## src/rtl/axi_aw_arbiter.sv

```systemverilog
// axi_aw_arbiter: round-robin sharing of one AXI AW channel among NUM_REQ requesters
// with a registered downstream slot, source-tagged IDs and an outstanding-write cap.
module axi_aw_arbiter #(
  parameter int NUM_REQ         = 4,
  parameter int ID_W            = 4,
  parameter int ADDR_W          = 32,
  parameter int LEN_W           = 8,
  parameter int MAX_OUTSTANDING = 8,
  parameter int SRC_W           = $clog2(NUM_REQ),
  parameter int CNT_W           = $clog2(MAX_OUTSTANDING + 1)
) (
  input  logic                      clk,
  input  logic                      rst,
  input  logic [NUM_REQ-1:0]        req_awvalid,
  output logic [NUM_REQ-1:0]        req_awready,
  input  logic [NUM_REQ*ID_W-1:0]   req_awid,
  input  logic [NUM_REQ*ADDR_W-1:0] req_awaddr,
  input  logic [NUM_REQ*LEN_W-1:0]  req_awlen,
  output logic                      m_awvalid,
  input  logic                      m_awready,
  output logic [ID_W+SRC_W-1:0]     m_awid,
  output logic [ADDR_W-1:0]         m_awaddr,
  output logic [LEN_W-1:0]          m_awlen,
  input  logic                      b_done,
  output logic [CNT_W-1:0]          outstanding,
  output logic [SRC_W-1:0]          grant_idx,
  output logic                      err_underflow
);
  typedef enum logic {IDLE, BUSY} state_t;
  state_t                 r_state, w_next;
  logic [SRC_W-1:0]       r_last;
  logic [ID_W+SRC_W-1:0]  r_id;
  logic [ADDR_W-1:0]      r_addr;
  logic [LEN_W-1:0]       r_len;
  logic [CNT_W-1:0]       r_out;
  logic                   r_err;
  logic [SRC_W-1:0]       w_winner, w_cand;
  logic                   w_found, w_grant, w_hs;
  logic [ID_W-1:0]        w_id   [NUM_REQ];
  logic [ADDR_W-1:0]      w_addr [NUM_REQ];
  logic [LEN_W-1:0]       w_len  [NUM_REQ];
  for (genvar g = 0; g < NUM_REQ; g++) begin : g_unpack
    assign w_id[g]   = req_awid[g*ID_W +: ID_W];
    assign w_addr[g] = req_awaddr[g*ADDR_W +: ADDR_W];
    assign w_len[g]  = req_awlen[g*LEN_W +: LEN_W];
  end
  // Scan from farthest to nearest so the nearest valid requester after r_last wins.
  always_comb begin
    w_found  = 1'b0;
    w_winner = '0;
    w_cand   = '0;
    for (int k = NUM_REQ; k >= 1; k--) begin
      w_cand = SRC_W'((int'(r_last) + k) % NUM_REQ);
      if (req_awvalid[w_cand]) begin
        w_found  = 1'b1;
        w_winner = w_cand;
      end
    end
  end
  assign w_grant = (r_state == IDLE) && (r_out < CNT_W'(MAX_OUTSTANDING)) && w_found;
  assign w_hs    = (r_state == BUSY) && m_awready;
  always_ff @(posedge clk) r_state <= rst ? IDLE : w_next;
  always_comb w_next = w_grant ? BUSY : w_hs ? IDLE : r_state;
  always_comb req_awready = w_grant ? NUM_REQ'(1) << w_winner : '0;
  always_ff @(posedge clk) begin
    if (rst) begin
      r_id   <= '0;
      r_addr <= '0;
      r_len  <= '0;
      r_last <= SRC_W'(NUM_REQ - 1);
    end else if (w_grant) begin
      r_id   <= {w_winner, w_id[w_winner]};
      r_addr <= w_addr[w_winner];
      r_len  <= w_len[w_winner];
      r_last <= w_winner;
    end
  end
  always_ff @(posedge clk) begin
    if (rst) begin
      r_out <= '0;
      r_err <= 1'b0;
    end else if (w_hs && !b_done) begin
      r_out <= r_out + CNT_W'(1);
    end else if (!w_hs && b_done) begin
      if (r_out == '0) r_err <= 1'b1;
      else r_out <= r_out - CNT_W'(1);
    end
  end
  assign m_awvalid     = (r_state == BUSY);
  assign m_awid        = r_id;
  assign m_awaddr      = r_addr;
  assign m_awlen       = r_len;
  assign outstanding   = r_out;
  assign grant_idx     = r_last;
  assign err_underflow = r_err;
endmodule

```

## config.mk

```make
export PLATFORM = asap7
export DESIGN_NAME = axi_aw_arbiter
export DESIGN_NICKNAME = d
export VERILOG_FILES = /design/src/rtl/axi_aw_arbiter.sv
export SDC_FILE = /design/constraint.sdc
export NUM_CORES = 1
export LEC_CHECK = 0
export ABC_AREA = 1
export BUFFER_PORTS_ARGS = -buffer_cell BUFx2_ASAP7_75t_R
export CAP_MARGIN = 10
export CORE_ASPECT_RATIO = 1.1
export CORE_MARGIN = 1
export CORE_UTILIZATION = 50
export CORNER = WC
export CTS_CLUSTER_DIAMETER = 25
export DETAILED_ROUTE_END_ITERATION = 8
export PLACE_DENSITY = 0.91
export SETUP_SLACK_MARGIN = 30.0
export SYNTH_ARGS = -nofsm -noshare
export SYNTH_HDL_FRONTEND = slang
export SYNTH_SLANG_ARGS = --single-unit
```

## constraint.sdc

```tcl
# times in ps, capacitances in fF
create_clock -name clk -period 630 [get_ports clk]
set_input_delay 31.5 -clock clk [delete_from_list [all_inputs] [get_ports clk]]
set_output_delay 31.5 -clock clk [all_outputs]
set_load 5 [all_outputs]
```

Word-level counts from Yosys, hierarchy flattened
Cells that the tools add are included.

Register bits after elaboration: 54. Input bits: 184. Output and inout port bits: 58. Word-level logic and storage cells: 67.

$add $sub $neg: 6. Magnitude comparators: 6. Equality and inequality tests: 1. Shift operators: 1. Muxes and demuxes: 31. Bitwise operators: 3. Reductions and logical operators: 12.

Operators with widths (count): $bmux 32 s2 (1); $mux 32 (2); $mux 4 (6); $bmux 8 s2 (1); $mux 8 (2); $lt 2x3->1 const B (4); $mux 1 (10); $bmux 1 s2 (4); $bmux 4 s2 (1); $mux 2 (4); $logic_and 1x1->1 (5); $add 2x1->2 const B (2); $add 2x2->2 const B (2); $add 4x1->4 const B (1); $logic_not 4->1 (1); $lt 4x4->1 const B (1); $reduce_bool 2->1 (2); $shl 1x2->4 const A (1); $sub 4x1->4 const B (1); $ge 3x3->1 const B (1); $not 2->3 (1); $reduce_and 3->1 (1); $logic_not 1->1 (2); $ne 2x2->1 const B (1); 2 further kinds (3).

Longest topological paths before layout
Gate-level depths: netlist of the first run.

Depth in word-level cells: 11. Depth in mapped cells: 14.

Worst setup path before layout of the first run
OpenSTA, ideal clock, no wires.

Path kind: reg-to-reg. Start: reg r_last[0], in the netlist grant_idx[0]. End: reg r_addr[30], in the netlist m_awaddr[30]. Library setup time: 29.9 ps. Data arrival time: 487.9 ps. Setup slack: 112.2 ps. Stages on the path, launching flop included: 15. Buffers on the path: 4. Clock period less this slack: 517.8 ps. Cell sequence: DFFHQNx1 BUFx12f INVx6 NAND2x1 NAND2x1 NOR2x1 INVx1 OAI21x1 INVx1 AND3x1 BUFx2 BUFx6f BUFx4f AOI21x1 AOI21x1.

Cells in the longest elaborated chain, start to end: 11.

Ends and longest elaborated chain: start, declared (RTL line 31) `logic [SRC_W-1:0] r_last;`; start signal, assigned (RTL line 70) `r_last <= SRC_W'(NUM_REQ - 1);`; start signal, assigned (RTL line 75) `r_last <= w_winner;`; $add 2x1->2 (RTL line 53) `w_cand = SRC_W'((int'(r_last) + k) % NUM_REQ);`; $bmux 1 s2 (RTL line 54) `if (req_awvalid[w_cand]) begin`; $mux 1 (not written as such) (RTL line 54); $mux 2 (4 in a row) (RTL line 54); $not 2->3 (not written as such) (RTL line 73) `r_addr <= w_addr[w_winner];`; $bmux 32 s2 (RTL line 73); $mux 32 (not written as such) (2 in a row) (RTL line 73); end signal, assigned (RTL line 73); end, declared (RTL line 33) `logic [ADDR_W-1:0] r_addr;`.

Several ways; a longest one is shown, not always the timed one. The select of a mux whose other input is x is not followed. A chain may end at the register's enable or synchronous reset.

Final worst setup path of the first run
Start: reg r_last[0], in the netlist grant_idx[0]. End: out req_awready[3].

Cells in the longest elaborated chain, start to end: 9.

Ends and longest elaborated chain: $add 2x1->2 (RTL line 53); $bmux 1 s2 (RTL line 54); $mux 1 (not written as such) (RTL line 54); $mux 2 or $mux 1 (tied branches) (4 in a row) (RTL line 54); $shl 1x2->4 or $logic_and 1x1->1 (tied branches) (RTL line 64, 60); $mux 4 (*) (RTL line 64) `always_comb req_awready = w_grant ? NUM_REQ'(1) << w_winner : '0;`; end, declared (RTL line 15) `output logic [NUM_REQ-1:0] req_awready,`.

Every way passes the cells marked *; elsewhere a longest branch is shown, timed or not. The select of a mux whose other input is x is not followed.

==> flow_metrics.env, run 1 <==
export IMPL_run_status="complete, no violations"
export IMPL_multiInputGateArea_um2=44.0
export IMPL_drtIter0Drc=111
export IMPL_place_gp_congestion=0.568
export IMPL_ys_seq_elements=54
export IMPL_async_flop_share_pct=0
export IMPL_diodes=0
export IMPL_hpwl_um=1480
export IMPL_numPortBuffers=241
export IMPL_rows=45
export IMPL_grt_overflow_total=0
export IMPL_synth_fp_nets=794
export IMPL_grt_pass1_wl_um=3440
export IMPL_rsz0062_at_grt="false"
export IMPL_die_h_um=14.3
export IMPL_die_width_um=13.2
export IMPL_synthDistinctLibCells=28
export IMPL_seq_area_frac_synth_pct=22.9
export IMPL_ys_top_cells_by_count="OAI21x1, INVx1, AOI21x1, DFFHQNx1, NOR2x1"
export IMPL_fin_crit_sh_pct=92.3
export IMPL_fin_cells=1097
export IMPL_cp_top_family="simple AND/OR/NAND/NOR gates"
export IMPL_start_kind="flop"
export IMPL_cp_arrival_ps=550
export IMPL_ant_nets=0
export IMPL_avgSynthCellArea_um2=0.113
export IMPL_grt_max_degree=39
export IMPL_cap_viol_max_count=0
export IMPL_setup_viol=0
export IMPL_p_leak_uw=1.17
export IMPL_dr_pass1_iters=4
export IMPL_cts_max_level=2
export IMPL_wl_per_cell_um=2.05
export IMPL_dieArea_um2=188
export IMPL_via_count=7301
export IMPL_cp_slowest_stage_delay_ps=89
export IMPL_power_density_nw_per_um2=9630
export IMPL_tns_ps=0
export IMPL_synth_ff_type="DFFHQNx1"
export IMPL_critPathMostFrequentCell="NAND2x1"
export IMPL_root_buffer="BUFx4"
export IMPL_core_area_um2=135
export IMPL_skew_ps=7.07
export IMPL_r2r_setup_slack_ps=60
export IMPL_cp_end_kind="primary output"
export IMPL_clock_latency_ps=88
export IMPL_fin_hold_ws_ps=0.328
export IMPL_timing_final_crit_period_ps=581
export IMPL_synth_top_area_cell="DFFHQNx1"
export IMPL_cts_tree="built"
export IMPL_synth_cells=608
export IMPL_peakVddDrop_uv=7140
export IMPL_slew_headroom_pct=18.7
export IMPL_io_pins=242
export IMPL_clk_pin_slew_ps=48
export IMPL_crit_slowest_cell="DFFHQNx1"
export IMPL_final_hold_violation_count=0
export IMPL_crit_fanout=10
export IMPL_pre_cts_slack_ps=37.1
export IMPL_timing_final_ws_setup_ps=48.5
export IMPL_vias_per_cell=6.66
export IMPL_yosysMostFrequentCell="OAI21x1"
export IMPL_place_inst=910
export IMPL_grt_pass1_vias=7062
export IMPL_yosys_warnings=1
export IMPL_cts_buffer_depth=2
export IMPL_syn_area_um2=68.7
export IMPL_worst_setup_path_type="flop to primary output"
export IMPL_drive_above_1_share_pct=49.9
export IMPL_tightest_slew_ps=260
export IMPL_slew_violations=0
export IMPL_track_usage_pct=14.1
export IMPL_drt_total_wl_um=2250
export IMPL_cp_required_ps=599
export IMPL_crit_buf_inv=3
export IMPL_fmax_mhz=1720
export IMPL_syn2layout_area_growth_pct=47.4
export IMPL_start_util_pct=50.8
export IMPL_synth_area_leaders="DFFHQNx1, OAI21x1, AOI21x1"
export IMPL_num_nets_final=1192
export IMPL_crit_chain="BUFx6f -> XOR2x2 -> NAND2x1 -> NAND2x1 -> INVx2 -> AOI21x1 -> NOR2x2 -> AND2x2 -> BUFx2"
export IMPL_fill_cells=615
export IMPL_yosysTopAreaCellShare_pct=22.9
export IMPL_hold_class="input port to flop"
export IMPL_cts_inserted_buffers=5
export IMPL_drc=0
export IMPL_clock_sinks=54
export IMPL_ff_latch_area_um2=15.7
## state kept, by name, summed over array words and instances (netlist names)
name,cells
m_awaddr,32
m_awid,6
grant_idx,2
m_awlen,8
m_awvalid,1
outstanding,4
err_underflow,1
## stage by stage
stage                     area, µm²  total power, µW  utilization, %
after floorplan                68.7              761               -
after global placement         86.4              840            63.9
after detailed placement       86.4              848            63.9
after CTS                      99.5              939            73.6
after global routing            101             1010            74.9
final                           101              975            74.9
## worst register-to-register path, stage by stage, from the launching register on
cell and delay, ps:
DFFHQNx1 89, BUFx6f 43, XOR2x2 61, NAND2x1 22, NAND2x1 40, INVx2 23, AOI21x1 46, BUFx5 97
OAI21x1 54, NAND2x1 26, AOI21x1 20, AOI21x1 23
## routing by layer
layer	part of all wire, %	routed length, µm	GRT usage [%]
M2	30	684	27.9
M3	50	1120	30.1
M4	11	255	3.57
M5	8.2	184	6.96
M6	0	0	0
M7	0	0	0
## repair_timing
| item | in CTS | in global routing |
|---|---|---|
| endpoints found under the hold margin | 45 | 3 |
| cloned | 1 | 0 |
| endpoints found under the setup margin | 5 | 42 |
| setup buffers | 4 | 17 |
| hold buffers | 153 | 4 |
| pin swaps | 1 | 2 |
| resized for setup | 12 | 13 |
## cells in the final DEF, fill, tap and decap left out
cell type  netlist  routed
AND2x2          16      16
AND2x4           1       1
AND3x2           0       1
AO21x1          15      15
AOI211x1        12      12
AOI21x1         86      86
AOI22x1         27      27
BUFx10           0       2
BUFx2           40     426
BUFx24           0       1
BUFx3            2       6
BUFx4            0       6
BUFx4f           2       2
BUFx5            0       1
BUFx6f           4       4
DFFHQNx1        54      54
FAx1             2       2
INVx1          105     104
INVx2            2       2
INVx4            0       2
INVx6            1       1
NAND2x1         42      42
NAND2x2          1       1
NOR2x1          51      50
NOR2x2           0       1
OA211x2          1       1
OA21x2          26      26
OAI21x1        110     110
OR3x1            2       2
OR4x1            1       1
XNOR2x2          1       1
XOR2x2           1       1
## report_power, final
group	switching [µW]	internal [µW]
Sequential	10.4	130
Clock	26.7	31.2
Combinational	486	289
Total	524	450
## path summary, 6_finish.rpt
check                                    start        endpoint  cells past startpoint
worst min register to register   err_underflow   err_underflow                      1
worst max register to register    grant_idx[0]    m_awaddr[25]                     11
worst min-delay path            req_awaddr[18]    m_awaddr[18]                      4
worst max-delay path              grant_idx[0]  req_awready[3]                      9
## layout make-up
class | count | area share [%]
Inverter | 109 | 4.89
Clock buffer | 8 | 1.25
Timing Repair Buffer | 440 | 32.3
Multi-Input combinational cell | 396 | 43.4
Sequential cell | 54 | 15.5
Tap cell | 90 | 2.59
## cell families after synthesis
family / after synthesis / share of synthesized area, %
buf+inv: 158 / 13.2
compound gates: 277 / 48.0
simple gates: 115 / 14.8
xor+xnor: 2 / 0.467
fa+ha+maj: 2 / 0.594
flops: 54 / 22.9
No activity file was read; power rests on OpenSTA's default activity.
==> inputs of run 2 (changes only) <==
--- a/config.mk
+++ b/config.mk
@@ -14,7 +14,7 @@
 export CORNER = WC
 export CTS_CLUSTER_DIAMETER = 25
 export DETAILED_ROUTE_END_ITERATION = 8
-export PLACE_DENSITY = 0.91
+export PLACE_DENSITY = 0.85
 export SETUP_SLACK_MARGIN = 30.0
 export SYNTH_ARGS = -nofsm -noshare
 export SYNTH_HDL_FRONTEND = slang
==> constraint.sdc (replaced) <==
# times in ps, capacitances in fF
create_clock -name clk -period 630 [get_ports clk]
set_input_delay 189 -clock clk [delete_from_list [all_inputs] [get_ports clk]]
set_output_delay 189 -clock clk [all_outputs]
set_load 5 [all_outputs]
==> run 2 against run 1 <==
  * Critical path type unchanged
  * Maximum frequency is 16% lower
  * Cell count down 14%
  * Register-to-register slack lost 33 ps
  * Die area unchanged
  * The run now ends with negative setup slack unresolved
==> flow_metrics.env, run 2 (synthesis gave the netlist of run 1 again) <==
export IMPL_run_status="finished, violations left"
export IMPL_violations="negative setup slack"
export IMPL_cp_slowest_stage_delay_ps=96
export IMPL_placed_cell_area_um2=88.0
export IMPL_timing_final_crit_period_ps=692
export IMPL_place_gp_congestion=0.559
export IMPL_fill_cells=786
export IMPL_power_density_nw_per_um2=10400
export IMPL_hpwl_um=1460
export IMPL_reg2regPathDepth=10
export IMPL_cts_buffer_depth=2
export IMPL_clock_latency_ps=86
export IMPL_fin_crit_sh_pct=110
export IMPL_cts_max_level=2
export IMPL_cap_viol_max_count=0
export IMPL_die_width_um=13.2
export IMPL_r2r_setup_slack_ps=26
export IMPL_hold_class="flop to flop"
export IMPL_drive_above_1_share_pct=41.4
export IMPL_rsz0062_at_grt="true"
export IMPL_p_int_uw=435
export IMPL_ant_nets=0
export IMPL_grt_max_degree=33
export IMPL_peakVddDrop_uv=8230
export IMPL_track_usage_pct=11.8
export IMPL_setup_viol=4
export IMPL_clk_pin_slew_ps=44
export IMPL_cp_top_family="buffers and inverters"
export IMPL_vias_per_cell=6.65
export IMPL_dieArea_um2=188
export IMPL_start_util_pct=50.8
export IMPL_use_m4_pct=3.67
export IMPL_p_switching_uw=505
export IMPL_final_cell_mix="BUFx2, OAI21x1, INVx1"
export IMPL_crit_path_end="req_awready[3]"
export IMPL_die_h_um=14.3
export IMPL_grt_pass1_wl_um=2910
export IMPL_slew_violations=0
export IMPL_num_nets_final=1041
export IMPL_fmax_mhz=1440
export IMPL_worst_setup_path_type="flop to primary output"
export IMPL_crit_buf_inv=3
export IMPL_dr_pass1_iters=4
export IMPL_grt_overflow_total=0
export IMPL_drc=0
export IMPL_grt_pass1_vias=5957
export IMPL_slew_headroom_pct=27.7
export IMPL_p_leak_uw=1.02
export IMPL_via_count=6295
export IMPL_path_depth=9
export IMPL_drt_total_wl_um=1820
export IMPL_syn2layout_area_growth_pct=31.9
export IMPL_crit_slowest_cell="DFFHQNx1"
export IMPL_crit_fanout=5
export IMPL_timing_final_ws_setup_ps=-62.4
export IMPL_core_area_um2=135
export IMPL_p_seq_share_pct=14.9
export IMPL_cp_end_kind="primary output"
export IMPL_crit_start="grant_idx[0]"
export IMPL_final_hold_violation_count=0
export IMPL_io_pins=242
export IMPL_timing_rr_start="grant_idx[0]"
export IMPL_tightest_slew_ps=231
export IMPL_fin_cells=946
export IMPL_place_inst=929
export IMPL_cp_arrival_ps=503
export IMPL_p_clk_share_pct=5.1
export IMPL_final_design_area_no_fill_um2=90.6
export IMPL_rows=45
export IMPL_clock_sinks=54
export IMPL_crit_chain="BUFx6f -> XOR2x2 -> OAI21x1 -> NAND2x1 -> AOI211x1 -> BUFx3 -> NOR2x1 -> AND2x4 -> BUFx6f"
export IMPL_drtIter0Drc=69
export IMPL_grt_m3_usage_pct=21.8
export IMPL_busiest_layer="M2"
export IMPL_r2r_end="m_awaddr[7]"
export IMPL_layout_commonest_cell="BUFx2"
export IMPL_start_kind="flop"
export IMPL_cp_required_ps=441
export IMPL_root_buffer="BUFx4"
export IMPL_numPortBuffers=241
export IMPL_power_share_switching_pct=53.6
export IMPL_skew_ps=7.17
export IMPL_largest_register_ffs=32
export IMPL_cts_inserted_buffers=5
export IMPL_diodes=0
export IMPL_wl_per_cell_um=1.93
export IMPL_critPathMostFrequentCell="BUFx6f"
export IMPL_p_comb_share_pct=80.0
export IMPL_cts_tree="built"
export IMPL_grt_use_m2_pct=26.0
run 2: changes by cell type in the layout (fill, tap and decap cells not counted), sizes merged:
cell,delta
BUF,-152
INV,+1
run 2: worst register-to-register path: stages (launching register included):
cell,delay (ps)
DFFHQNx1,96
BUFx6f,44
XOR2x2,62
OAI21x1,20
NAND2x1,32
AOI211x1,41
BUFx3,41
NOR2x1,22
BUFx2,115
AOI211x1,87
NOR2x1,24
run 2: repair_timing:
action,CTS,global route
cloned,1,2
setup buffers,4,3
hold buffers,0,0
endpoints found under the setup margin,4,48
pin swaps,10,4
resized for setup,23,13
endpoints found under the hold margin,0,0
run 2: final cells by class:
| class | count | area (µm²) | share of cell area, % |
|---|---|---|---|
| clock buffers | 7 | 0.919 | 1.01 |
| clock inverters | 1 | 0.0729 | 0.0804 |
| inverters | 109 | 4.96 | 5.47 |
| multi-input cells | 396 | 44.3 | 48.9 |
| flip-flops and latches | 54 | 15.7 | 17.4 |
| well taps | 90 | 2.62 | 2.90 |
| repair buffers | 289 | 22.0 | 24.3 |
run 2: worst min-delay path by stage:
| stage | from | end | slack [ps] | cells past startpoint |
|---|---|---|---|---|
| after floorplan | err_underflow | err_underflow | 76 | 1 |
| after global placement | err_underflow | err_underflow | 79 | 1 |
| after detailed placement | err_underflow | err_underflow | 80 | 1 |
| after CTS | err_underflow | err_underflow | 80 | 1 |
| after global routing | err_underflow | err_underflow | 84 | 1 |
| final | err_underflow | err_underflow | 79 | 1 |
run 2: metal layers:
layer	share of wire, %	routed length [µm]
M3	44	805
M4	12	216
M5	9.2	167
M6	0	0
M7	0	0
M2	35	633
run 2: stage by stage:
stage	TNS (ps)	hold WS (ps)	util (%)	total power (µW)	setup WS [ps]
6_report	-243	79.1	67.1	941	-62.4
5_1_grt	-325	83.9	67.1	985	-81.8
4_1_cts	-241	80.0	66.6	927	-61.8
3_5_place_dp	-1150	80.2	65.1	866	-65.7
3_3_place_gp	-981	79.0	65.1	861	-59.9
2_1_floorplan	-155	76.3	-	772	-50.2
run 2: power by group through the flow:
| stage | Sequential (µW) | Combinational, µW | Clock, µW |
|---|---|---|---|
| global route | 142 | 792 | 50.8 |
| detailed placement | 144 | 721 | 0 |
| global placement | 144 | 716 | 0 |
| floorplan | 144 | 628 | 0 |
| CTS | 141 | 738 | 48.3 |
| finish | 141 | 753 | 47.9 |
